File: config.mk
export PLATFORM = ihp-sg13g2
export DESIGN_NAME = btm_trunc_div
export DESIGN_NICKNAME = d
export VERILOG_FILES = /design/src/rtl/btm_trunc_div.sv
export SDC_FILE = /design/constraint.sdc
export NUM_CORES = 1
export LEC_CHECK = 0
export BUFFER_PORTS_ARGS = -buffer_cell sg13g2_buf_2
export CORE_MARGIN = 20
export CORE_UTILIZATION = 55
export DETAILED_ROUTE_END_ITERATION = 12
export PLACE_DENSITY = 0.79
export SLEW_MARGIN = 20
export SYNTH_ARGS = -nofsm -noshare
export SYNTH_HDL_FRONTEND = slang
export SYNTH_SLANG_ARGS = --single-unit
File: constraint.sdc
create_clock -name clk -period 2.8 [get_ports clk]
set_input_delay 0.56 -clock clk [delete_from_list [all_inputs] [get_ports clk]]
set_output_delay 0.56 -clock clk [all_outputs]
set_load 0.005 [all_outputs]
File: src/rtl/btm_trunc_div.sv
// btm_trunc_div: sequential truncated divider, companion of the truncated
// multiplier. The NAB LSBs of both operands are dropped and the truncated
// values are divided by radix-2 restoring iteration, one quotient bit per
// clock, behind a start/done handshake.
// Optional feature: define BTM_DIV_ROUND_EN to round the quotient to nearest
// on the final iteration (remainder output stays unrounded).
module btm_trunc_div #(
  parameter int BWOP = 10,
  parameter int NAB  = 0
) (
  input  logic            clk,
  input  logic            rst_n,
  input  logic            start,
  input  logic [BWOP-1:0] a,
  input  logic [BWOP-1:0] b,
  output logic            busy,
  output logic            done,
  output logic [BWOP-1:0] c,
  output logic [BWOP-1:0] r,
  output logic            div0
);

  localparam int N  = BWOP - NAB;
  localparam int CW = (N > 1) ? $clog2(N) : 1;

  typedef enum logic [1:0] {
    S_IDLE = 2'd0,
    S_RUN  = 2'd1,
    S_DONE = 2'd2
  } state_t;

  state_t          state_q, state_d;
  logic [CW-1:0]   cnt_q,   cnt_d;
  logic [N-1:0]    at_q,    at_d;
  logic [N-1:0]    bt_q,    bt_d;
  logic [N:0]      rem_q,   rem_d;
  logic [N-1:0]    quo_q,   quo_d;
  logic [BWOP-1:0] c_q,     c_d;
  logic [BWOP-1:0] r_q,     r_d;
  logic            div0_q,  div0_d;

  logic [N-1:0]    a_t;
  logic [N-1:0]    b_t;
  logic            accept;
  logic [N:0]      rem_sh;
  logic            fits;
  logic [N:0]      rem_nx;
  logic [N-1:0]    quo_nx;
  logic [N-1:0]    quo_fin;

  assign a_t = a[BWOP-1:NAB];
  assign b_t = b[BWOP-1:NAB];

  // start is honoured in IDLE and DONE only; ignored while iterating
  assign accept = start && (state_q != S_RUN);

  // One restoring step: the dividend register is shifted left so its MSB is
  // always the next bit at[k], avoiding a variable index into at.
  always_comb begin
    rem_sh = {rem_q[N-1:0], at_q[N-1]};
    fits   = (rem_sh >= {1'b0, bt_q});
    rem_nx = fits ? (rem_sh - {1'b0, bt_q}) : rem_sh;
    quo_nx = N'((quo_q << 1) | N'(fits));
  end

`ifdef BTM_DIV_ROUND_EN
  logic rnd_up;

  // Round-to-nearest on the last step: bump q when 2*rem >= bt, saturating
  always_comb begin
    rnd_up  = ({rem_nx, 1'b0} >= {2'b00, bt_q});
    quo_fin = quo_nx;
    if (rnd_up && (quo_nx != '1)) begin
      quo_fin = quo_nx + N'(1);
    end
  end
`else
  // Truncated (floor) quotient only
  always_comb begin
    quo_fin = quo_nx;
  end
`endif

  // Next-state and datapath control
  always_comb begin
    state_d = state_q;
    cnt_d   = cnt_q;
    at_d    = at_q;
    bt_d    = bt_q;
    rem_d   = rem_q;
    quo_d   = quo_q;
    c_d     = c_q;
    r_d     = r_q;
    div0_d  = div0_q;

    unique case (state_q)
      S_IDLE, S_DONE: begin
        if (accept) begin
          at_d  = a_t;
          bt_d  = b_t;
          rem_d = '0;
          quo_d = '0;
          cnt_d = CW'(N - 1);
          if (b_t == '0) begin
            // divide by zero resolves on the start edge, no iteration
            state_d = S_DONE;
            c_d     = '1;
            r_d     = BWOP'(a_t) << NAB;
            div0_d  = 1'b1;
          end else begin
            state_d = S_RUN;
          end
        end else begin
          state_d = S_IDLE;
        end
      end

      S_RUN: begin
        rem_d = rem_nx;
        quo_d = quo_nx;
        at_d  = at_q << 1;
        cnt_d = cnt_q - CW'(1);
        if (cnt_q == '0) begin
          // results are published only on the final step
          state_d = S_DONE;
          c_d     = BWOP'(quo_fin);
          r_d     = BWOP'(rem_nx[N-1:0]) << NAB;
          div0_d  = 1'b0;
        end
      end

      default: begin
        state_d = S_IDLE;
      end
    endcase
  end

  // State and datapath registers, asynchronous active-low reset
  always_ff @(posedge clk or negedge rst_n) begin
    if (!rst_n) begin
      state_q <= S_IDLE;
      cnt_q   <= '0;
      at_q    <= '0;
      bt_q    <= '0;
      rem_q   <= '0;
      quo_q   <= '0;
      c_q     <= '0;
      r_q     <= '0;
      div0_q  <= 1'b0;
    end else begin
      state_q <= state_d;
      cnt_q   <= cnt_d;
      at_q    <= at_d;
      bt_q    <= bt_d;
      rem_q   <= rem_d;
      quo_q   <= quo_d;
      c_q     <= c_d;
      r_q     <= r_d;
      div0_q  <= div0_d;
    end
  end

  assign busy = (state_q == S_RUN);
  assign done = (state_q == S_DONE);
  assign c    = c_q;
  assign r    = r_q;
  assign div0 = div0_q;

endmodule

==> results.txt, run 1 <==
- CP Buf/Inv Count: 1
- Hold Crit Start: at_q[6]$_DFFE_PN0P_
- The total area inside the core boundary comes to between 10000 and 15000 µm².
* Via density: 6.25
* Count of input and output buffers: 45
- First-pass iteration count of the detailed router: 4
- Finish-stage setup viols: 0
- On the final layout, the worst hold slack is 291 ps.
* Worst supply voltage drop on vdd: roughly 5200 µV
* Yosys warning count: 1
- Run status: finished, violations left
* DR WL/cell: 24.6 µm
- In the routed design, unresolved DRC markers number 0.
* Fraction of layout cells with a size suffix above 1: between 10% and 20%
* Max-slew headroom: between 80% and 90%
* Kind of critical path: reg2reg
* CP endpoint kind: flop
- Cell type group with the largest total delay on the critical path: compound AO/OA/AOI/OAI gates
* Clock Skew: approximately 3.4 ps
- Row cnt: 26
- Largest stage delay on the critical path: 340 ps
- Crit path from: at_q[9]$_DFFE_PN0P_
- Remaining global-route overflow: 0
- Cell type of the slowest stage on the worst timing path: a221oi_1
- Die Span X: between 100 and 150 µm
- For this block, the initial DRC count from the detailed router was 140.
- The synthesized netlist occupies a cell area of slightly below 6000 µm².
- The H-tree was split into 4 levels.
- Crit path DAT: 2220 ps
- Cell Count Post-Placement: between 400 and 500
* Cts-stage hold buffer count: 0
- The detailed router put a total of between 5000 and 6000 µm of wire on Metal2.
- Detailed placer's ending HPWL: 8760 µm
- A synthesized cell averages 16.3 µm².
- The number of pins with negative max-slew slack in the final report came to 0.
- Netlist cell types: 27
- Across every metal layer, demand over resource in global routing totals under 10%.
- The routed layout has approximately 2800 vias.
- After the flow finishes, the layout carries non-filler instances totaling about 450.
- Counting every net in the synthesized netlist gives between 300 and 400.
- Ant. Diodes: 0
- Entering global routing, the biggest net connects 17 pins.
- Power density relative to cell area: 609 nW/µm²
* Leakage power: roughly 250 nW
- Max-cap violations in this run came to 0.
- At the end of the flow, the number of nets in the layout was around 470.
* Die boundary height: between 100 and 150 µm
- Routed WL: about 11000 µm
- Clk root buf: buf_4
- Number of synthesized register bits: 66
- Required arrival time at the worst endpoint: 3000 ps
- Post-CTS setup buffer count: 0
* Worst Setup Start Kind: flop
- The die covers 20800 µm².
- TritonCTS clock tree: built
- Initial antenna violation count: 0
- In this run the deepest clock path goes through 2 buffers.
- Setup TNS: 0 ps
- Synthesis-to-finish area growth: 15.9%
- Max Fanout on Critical Path: 7
- Initial core utilization: between 50% and 60%
- Walking the worst path, the cells encountered are nand2b_2, o21ai_1, a221oi_1, o21ai_1, a221oi_1, o21ai_1, buf_1, a21oi_1, mux2_1, o21ai_1.
* Metal4 routed WL: roughly 470 µm
- The library cell used most frequently in the layout, excluding fill and tap cells, is dfrbpq_1.
* Cells after synthesis: about 370
* Insertion delay of the later-clocked pin in the worst-skew pair: between 300 and 400 ps
- Leading cell types in the layout, fill and taps excluded: 66 x dfrbpq_1, 65 x nand2_1, 51 x o21ai_1, 45 x buf_2, 40 x inv_1
- Number of sinks handled by clock tree synthesis: 66
- The flow inserted 0 tap cells.
- CTS clk-pin slew, worst paths: roughly 30 ps
- The final number of hold-violating endpoints came to 0.
* Number of global-route vias before repair: between 2000 and 3000
* Final core utilization: between 60 and 70%
* Type of the tightest min-delay check: reg2reg
- In this run the count of I/O pins placed on the die edge is 46.
- Achievable clock frequency: between 400 and 500 MHz
- After routing the design area is 6900 µm².
- The most numerous cell type found on the critical path is o21ai_1.
- Instance area at placement: approximately 6400 µm²
* RSZ-0062 raised after global routing: false
- Post-Place Worst Slack: around 800 ps
* First-pass GRT wire length: between 15000 and 20000 µm
* Final worst path period share: roughly 72%
- Metal3 Wirelength: roughly 4900 µm
- Max-fanout violation count: 1
* Routed Antenna Nets: 0
- Total of cells resized after clock tree synthesis: 0
- In the post-route analysis, the smallest setup slack over all paths is roughly 780 ps.
- In this run the critical register-to-register path is launched from at_q[9]$_DFFE_PN0P_.
- Sequential elements use a little over half of the synthesized area.
* Min Tclk post-route: between 2000 and 2500 ps
- Final GP Congestion: 0.512
- Violations in the final reports: max-fanout violations
* Worst slew pin tran: a little under 400 ps
* Power consumption: about 4.2 mW
- Clock tree synthesis inserted a total of 17 buffers.
-- path summary, 6_finish.rpt --
check                                       to  slack, ps  cells after the start
hold reg to reg            at_q[6]$_DFFE_PN0P_        290                      2
setup reg to reg              r[2]$_DFFE_PN0P_        780                     10
hold / removal             at_q[6]$_DFFE_PN0P_        290                      2
setup / recovery              r[2]$_DFFE_PN0P_        780                     10
max in group asynchronous     c[0]$_DFFE_PN0P_       1610                      4
min in group asynchronous  at_q[6]$_DFFE_PN0P_        460                      1
-- cell type report --
class | instances | area [µm²]
fill | 482 | 3290
clock inverter | 14 | 76.2
multi-input combinational | 256 | 2430
timing repair buffer | 75 | 626
sequential | 66 | 3230
inverter | 26 | 142
clock buffer | 17 | 392
-- flip-flops by register name (all words and copies together) (netlist names) --
signal   cells
at_q        10
bt_q        10
c           10
r           10
rem_q       10
quo_q        9
cnt_q        4
state_q      2
div0         1
-- cells in the mapped netlist --
cell type  count  area share (%)
a221oi_1       7             1.7
nand2_1       65             7.9
and3_1         3            0.64
nor3_1         4            0.61
or2_2          1            0.18
xor2_1         2            0.49
nand3_1        5            0.76
or4_1          1            0.24
and2_1         3            0.46
nor2b_1        6            0.91
a22oi_1       16             2.9
nand2b_1       8             1.2
dfrbpq_1      66              54
or3_1          3            0.64
buf_4          3            0.73
nor2_2         1            0.18
xnor2_1       12             2.9
inv_1         26             2.4
buf_1         14             1.7
nor4_1         3            0.55
a21oi_1       27             4.1
nand2b_2       1            0.24
nor2_1        24             2.9
or2_1          2            0.30
mux2_1         9             2.7
o21ai_1       51             7.8
a21o_1         2            0.43
-- where the power goes --
part / internal [mW] / switching (mW)
Sequential: 1.88 / 0.206
Combinational: 0.611 / 0.797
Clock: 0.445 / 0.265
Total: 2.94 / 1.27
-- metal layers --
layer   vias up  part of all wire [%]  GRT usage (%)
Metal1     1465                     -              -
Metal2     1295                    52           19.7
Metal3       76                    44           11.9
Metal4        0                   4.2          0.264
Metal5        -                     0              0
-- cell families (layout without fill, tap and decap cells) --
family	after synthesis	count (layout)	share of synthesized area [%]
AO/OA/AOI/OAI	103	103	16.9
XOR/XNOR	14	14	3.41
buffers and inverters	43	132	4.81
flip-flops	66	66	54.3
multiplexers	9	9	2.74
AND/OR/NAND/NOR	130	130	17.8
-- worst min-delay path, stage by stage (launching register included) --
cell and delay [ps]:
dfrbpq_1 180, nand2_1 30, nand2_1 40
Power figures use the tool's default switching activity.
==> run 2: changes to the inputs <==
- clock period: 2.8 -> 1.9 ns (I/O delays scaled with it)
==> run 2 against run 1 <==
Compared with the run above:
- the run still ends with max-fanout violations unresolved
- cell area rose by 1.6%
- wire length up 4.4%
- power increased by 50%
- die area unchanged
- setup slack lost 640 ps
- via count increased by 2.5%
- register-to-register slack lost 640 ps
- largest cell class unchanged
==> results.txt, run 2 (synthesis results as in run 1) <==
- Min Tclk post-route: about 1800 ps
* Finish-stage setup viols: 0
* Leakage power: approximately 240 nW
- GR Metal3 Demand/Resource: between 10 and 15%
- Prior to clock tree synthesis, the placed netlist has a worst setup slack of about 97 ps.
* Worst slew pin tran: about 310 ps
- The die is between 100 and 150 µm wide.
* Critical Path, Cell by Cell: nand2b_2, o21ai_1, a221oi_1, o21ai_1, a221oi_1, o21ai_1, buf_2, buf_1, a21oi_1, xnor2_1, o21ai_1
- CTS clk-pin slew, worst paths: about 30 ps
* Max Fanout on Critical Path: 6
* Final design area excluding fillers: ~7000 µm²
* Remaining global-route overflow: 0
- The run finished, with violations left.
* First-iteration detailed-routing DRC count: around 210
- After global routing, the most crowded layer is Metal2.
* Clock Skew: about 3.0 ps
- Most frequent cell on the critical path: o21ai_1
- Global routing used 7.80% of the available tracks.
* Type of the tightest min-delay check: in2reg
- Final core utilization: 68.8%
- Input and output buffers added on the ports amount to 45.
* Clk root buf: buf_4
- Power consumption: 6.32 mW
* Required arrival time at the worst endpoint: approximately 2100 ps
- Number of global-route vias before repair: just under 3000
* Worst supply voltage drop on vdd: about 8400 µV
* Via density: between 6 and 7
- STA classifies the critical path startpoint as a flop.
* Final worst path period share: 92.6%
- In the layout the commonest cells are 66 x dfrbpq_1, 65 x nand2_1, 51 x o21ai_1, 47 x buf_2, 41 x buf_1.
- Layout fillers: 508
- Most frequent standard cell in the layout excluding fill and tap cells: dfrbpq_1
- Maximum Capacitance Violations: 0
- Routability-driven placement finished with a final weighted congestion of 0.517.
- The first detailed-routing pass took 4 iterations.
- Number of remaining DRC errors: 0
- CP Buf/Inv Count: 2
* Die boundary height: approximately 140 µm
* Metal2 Track Usage GR: 20.2%
- Static timing analysis puts the maximum clock frequency at between 500 and 600 MHz.
- Ant. Diodes: 0
- The worst setup path is of the reg2reg kind.
- Cts-stage hold buffer count: 0
* DR WL/cell: ~25 µm
- At the later pin of the worst-skew pair, clock insertion delay measures approximately 330 ps.
- Instance area at placement: approximately 6500 µm²
- Compared with the post-synthesis result, the final layout area differs by 17.7%.
- The initial antenna violation count is 0.
- The die covers about 21000 µm².
- Crit path DAT: ~1900 ps
- STA classifies the critical path endpoint as a flop.
- Cell Count Post-Placement: roughly 430
- The number of pins with negative max-slew slack in the final report came to 0.
- In the final design database the tool counted about 480 nets.
* Routed WL: around 12000 µm
- Buffers inserted during clock tree synthesis total 17.
* Hold violation count in the final report: 0
- On the critical path, the stage with the largest delay is an instance of dfrbpq_1.
- Summing over every cut layer, the via total after detailed routing is ~2900.
- In this run the count of I/O pins placed on the die edge is 46.
- Cell type group with the largest total delay on the critical path: compound AO/OA/AOI/OAI gates
- TritonCTS clock tree: built
* Core Region: roughly 10000 µm²
* Number of sinks handled by clock tree synthesis: 66
* Largest stage delay on the critical path: 200 ps
- First-pass GRT wire length: ~18000 µm
- Once detail routing completed, the nets flagged for antenna violations numbered 0.
* Power density relative to cell area: ~900 nW/µm²
* Initial core utilization: between 50% and 60%
- Area taken by flip-flops and latches: roughly 3200 µm²
* Detailed placer's ending HPWL: between 9000 and 10000 µm
* Max-fanout violation count: 1
* Number of tapcells: 0
- Least setup slack across all paths after layout: around 140 ps
- The longest clock path from root to sink contains 2 buffers.
- The floorplan has 26 rows.
* Maximum number of pins on one net before global-route repair: 17
* Max-slew headroom: 87.5%
* Htree depth: 4
- Global routing consumed, on the Metal4 layer, 0% of the routing resources.
- Area of combinational cells with multiple inputs: 2440 µm²
- Count of placed standard cells in the final layout, fillers left out: around 470
- Fraction of layout cells with a size suffix above 1: about 15%
- Violations in the final reports: max-fanout violations
==> run 2: cell types whose count changed in the layout (fill, tap and decap cells not counted) <==
cell     previous run  this run
a21oi_2             0         1
buf_2              45        47
nor2_1             24        23
buf_1              30        41
nor2_2              1         2
a21oi_1            27        26
==> run 2: final timing paths <==
| path | depth (start not counted) | startpoint | slack, ps | to |
|---|---|---|---|---|
| worst min register to register | 2 | at_q[8]$_DFFE_PN0P_ | 290 | at_q[8]$_DFFE_PN0P_ |
| worst max-delay path | 11 | at_q[9]$_DFFE_PN0P_ | 140 | rem_q[0]$_DFFE_PN0P_ |
| max in group asynchronous | 3 | rst_n | 1070 | r[1]$_DFFE_PN0P_ |
| worst min-delay path | 3 | b[2] | 220 | bt_q[2]$_DFFE_PN0P_ |
| worst max register to register | 11 | at_q[9]$_DFFE_PN0P_ | 140 | rem_q[0]$_DFFE_PN0P_ |
| min in group asynchronous | 1 | rst_n | 280 | at_q[6]$_DFFE_PN0P_ |
==> run 2: cell type report <==
| class | count | share of cell area [%] |
|---|---|---|
| clock buffer | 17 | 5.59 |
| clock inverter | 14 | 1.09 |
| inverter | 26 | 2.02 |
| multi-input combinational | 256 | 34.9 |
| sequential | 66 | 46.1 |
| timing repair buffer | 88 | 10.3 |
==> run 2: power by group <==
group / internal, mW / switching, mW / total (mW)
registers: 2.77 / 0.309 / 3.08
logic: 0.962 / 1.22 / 2.19
clock network: 0.655 / 0.395 / 1.05
==> run 2: layer usage <==
| layer | routed length [µm] | vias up | share of wire, % |
|---|---|---|---|
| Metal2 | 6130 | 1316 | 52 |
| Metal4 | 578 | 0 | 5.0 |
| Metal1 | - | 1491 | - |
| Metal5 | 0 | - | 0 |
| Metal3 | 4970 | 99 | 43 |
==> run 2: worst reg2reg max path: cells and delay by family, from the launching register on <==
family / cells / stage delay, ps
compound gates: 7 / 910
xor+xnor: 1 / 130
buf+inv: 2 / 220
flops: 1 / 200
simple gates: 1 / 140
==> run 2: what timing repair did <==
action,4_1_cts,5_1_grt
setup buffers,0,5
setup endpoints to repair,0,13
resized for setup,0,4
==> run 2: metrics by stage <==
| stage | hold WS [ps] | setup TNS, ps |
|---|---|---|
| floorplan | 267 | 0 |
| global placement | 278 | 0 |
| detailed placement | 280 | 0 |
| CTS | 215 | 0 |
| global route | 204 | -140 |
| finish | 224 | 0 |
==> run 3: changes to the inputs <==
- GPL_TIMING_DRIVEN: not set -> 0
- SETUP_SLACK_MARGIN: not set -> 0.15
==> run 3 against run 2 <==
Compared with the run above:
- the run still ends with max-fanout violations unresolved
- power increased by 6.8%
- sequential cell count did not move
- first-iteration DRC count up 38%
- via count up 6.0%
- sequential share of layout area down 1.8 points
- setup slack got worse by 77 ps
- register-to-register slack worse by 80 ps
- cell area up 4.2%
- wire length rose by 13%
- core utilization up 2.9 points
- critical path depth increased by 5
- die area unchanged
- critical path type unchanged
==> results.txt, run 3 (synthesis results as in run 1) <==
* Worst reg-to-reg setup slack: about 64 ps
- Routed Antenna Nets: 0
- Buffer depth of the longest clock path: 2
- In this run the core area contains 26 standard-cell rows.
- Crit path DAT: just over 2000 ps
* Instance area at placement: 6580 µm²
* Detailed placer's ending HPWL: between 9000 and 10000 µm
* Insertion delay of the later-clocked pin in the worst-skew pair: ~330 ps
- Initial antenna violation count: 0
- Die boundary height: 144 µm
- In the global route stage, overall resource usage came out at 8.68%.
- CTS placed an instance of buf_4 at the clock tree root.
- In this run, the number of DRC markers left after iteration 0 of detailed routing was 295.
- Total clock buffers created by CTS: 17
- Max-slew headroom: between 80% and 90%
* Kind of critical path: reg2reg
- First-pass iteration count of the detailed router: 4
- Violations in the final reports: max-fanout violations
* Maximum Capacitance Violations: 0
- From synthesis to final layout, the design area changed by 22.7%.
- Finish-stage setup viols: 0
- The H-tree was split into 4 levels.
- The tightest hold path in the finished design has a slack of about 220 ps.
- Area of combinational cells with multiple inputs: around 2500 µm²
- Worst slew pin tran: 269 ps
* Worst Setup Start Kind: flop
* Power density relative to cell area: around 920 nW/µm²
- CP endpoint kind: flop
* Cts-stage hold buffer count: 0
* Count of input and output buffers: 45
- RSZ-0062 raised after global routing: true
- Max Fanout on Critical Path: 3
- For this run the aggregate overflow at the end of global routing stands at 0.
- The flow ran to the end, but the final reports show violations.
- Once layout is complete, the utilization of the core stands at a little under three quarters.
- After filler insertion, the fill cell instance count of the layout stands at approximately 480.
* Setup TNS: 0 ps
* CTS clk-pin slew, worst paths: about 30 ps
* Via count of the routed design: between 3000 and 4000
* Routed WL: 13200 µm
* Max-fanout violation count: 1
- Initial core utilization: about three fifths
- Dividing the detail-routed via count by the number of cells gives between 6 and 7.
- For the worst setup path, the data required time is between 2000 and 2500 ps.
- In this run the worst hold path is classified as in2reg.
* Number of global-route vias before repair: between 3000 and 4000
* Maximum number of pins on one net before global-route repair: 17
- In this run the count of I/O pins placed on the die edge is 46.
- Final design area excluding fillers: around 7300 µm²
- The design received a total of 0 well taps at floorplan.
* Clock Skew: 3.55 ps
- DR WL/cell: 26.8 µm
- Area of the die: just over 20000 µm²
- In this run the horizontal extent of the chip is between 100 and 150 µm.
* Number of remaining DRC errors: 0
* TritonCTS clock tree: built
- After the last flow step, the layout net total stands at roughly 500.
- Min Tclk post-route: approximately 1800 ps
- Number of sinks handled by clock tree synthesis: between 60 and 70
- The number of pins with negative max-slew slack in the final report was 0.
- The final number of hold-violating endpoints came to 0.
- Based on the critical path, the design can be clocked at up to ~540 MHz.
* Ant. Diodes: 0
- The first global-routing pass estimated between 20000 and 25000 µm of wire.
- Most frequent standard cell in the layout excluding fill and tap cells: dfrbpq_1
- Leakage power: ~230 nW
* Final GP Congestion: roughly 0.51
- Core Region: between 10000 and 15000 µm²
- Final worst path period share: between 90 and 100%
* Worst supply voltage drop on vdd: 8880 µV
* Area taken by flip-flops and latches: approximately 3200 µm²
- Fraction of layout cells with a size suffix above 1: 17.2%
- The top cell types in the final layout, fill and taps aside, are 65 x dfrbpq_1, 64 x nand2_1, 58 x buf_1, 51 x o21ai_1, 50 x buf_2.
[run 3: changes by cell type in the layout (fill, tap and decap cells not counted), moves of 3 or more]
cell	before	now
buf_4	1	6
a21oi_1	26	23
buf_2	47	50
a21oi_2	1	4
buf_1	41	58
[run 3: cell type report]
class | instances | area share, %
sequential | 66 | 44.3
multi-input combinational | 256 | 33.8
timing repair buffer | 97 | 11.5
clock buffer | 17 | 5.36
buffer | 17 | 2.04
inverter | 26 | 1.96
clock inverter | 14 | 1.04
[run 3: final timing paths]
check / start / endpoint / depth (start not counted)
worst max-delay path: at_q[9]$_DFFE_PN0P_ / rem_q[7]$_DFFE_PN0P_ / 16
worst min register to register: at_q[3]$_DFFE_PN0P_ / at_q[3]$_DFFE_PN0P_ / 2
worst min-delay path: b[8] / bt_q[8]$_DFFE_PN0P_ / 3
min in group asynchronous: rst_n / at_q[3]$_DFFE_PN0P_ / 3
max in group asynchronous: rst_n / rem_q[3]$_DFFE_PN0P_ / 4
worst max register to register: at_q[9]$_DFFE_PN0P_ / rem_q[7]$_DFFE_PN0P_ / 16
[run 3: worst max-delay path, cell delays in order (launching register included)]
cell	delay, ps
dfrbpq_2	190
nand2b_2	110
o21ai_1	120
a221oi_1	130
o21ai_1	180
buf_1	110
buf_1	60
buf_1	60
buf_1	60
buf_1	60
buf_2	80
buf_1	80
nand2_2	50
xor2_1	110
a21oi_2	90
xnor2_1	110
o21ai_1	90
[run 3: layer usage]
metal   vias up  global-route usage [%]  wire [µm]
Metal5        -                       0         33
Metal4        6                   0.176        681
Metal3      119                    13.3       5670
Metal2     1414                    22.3       6820
Metal1     1541                       -          -
[run 3: metrics by stage]
stage	power [mW]	worst slack, ps	cells
after floorplan	4.52	284	365
after global placement	5.07	91.5	410
after detailed placement	5.28	-174	440
after CTS	6.48	133	485
after global routing	7.12	-103	493
final	6.75	63.8	493
[run 3: report_power, final]
part           switching, mW  internal [mW]  total (mW)
clock network          0.409          0.655        1.06
registers              0.309           2.78        3.08
logic                   1.40           1.20        2.60
[run 3: timing repair]
item | CTS | global route
endpoints found under the hold margin | 0 | 0
endpoints found under the setup margin | 18 | 22
pin swaps | 7 | 16
setup buffers | 14 | 8
gates resized for setup | 7 | 15
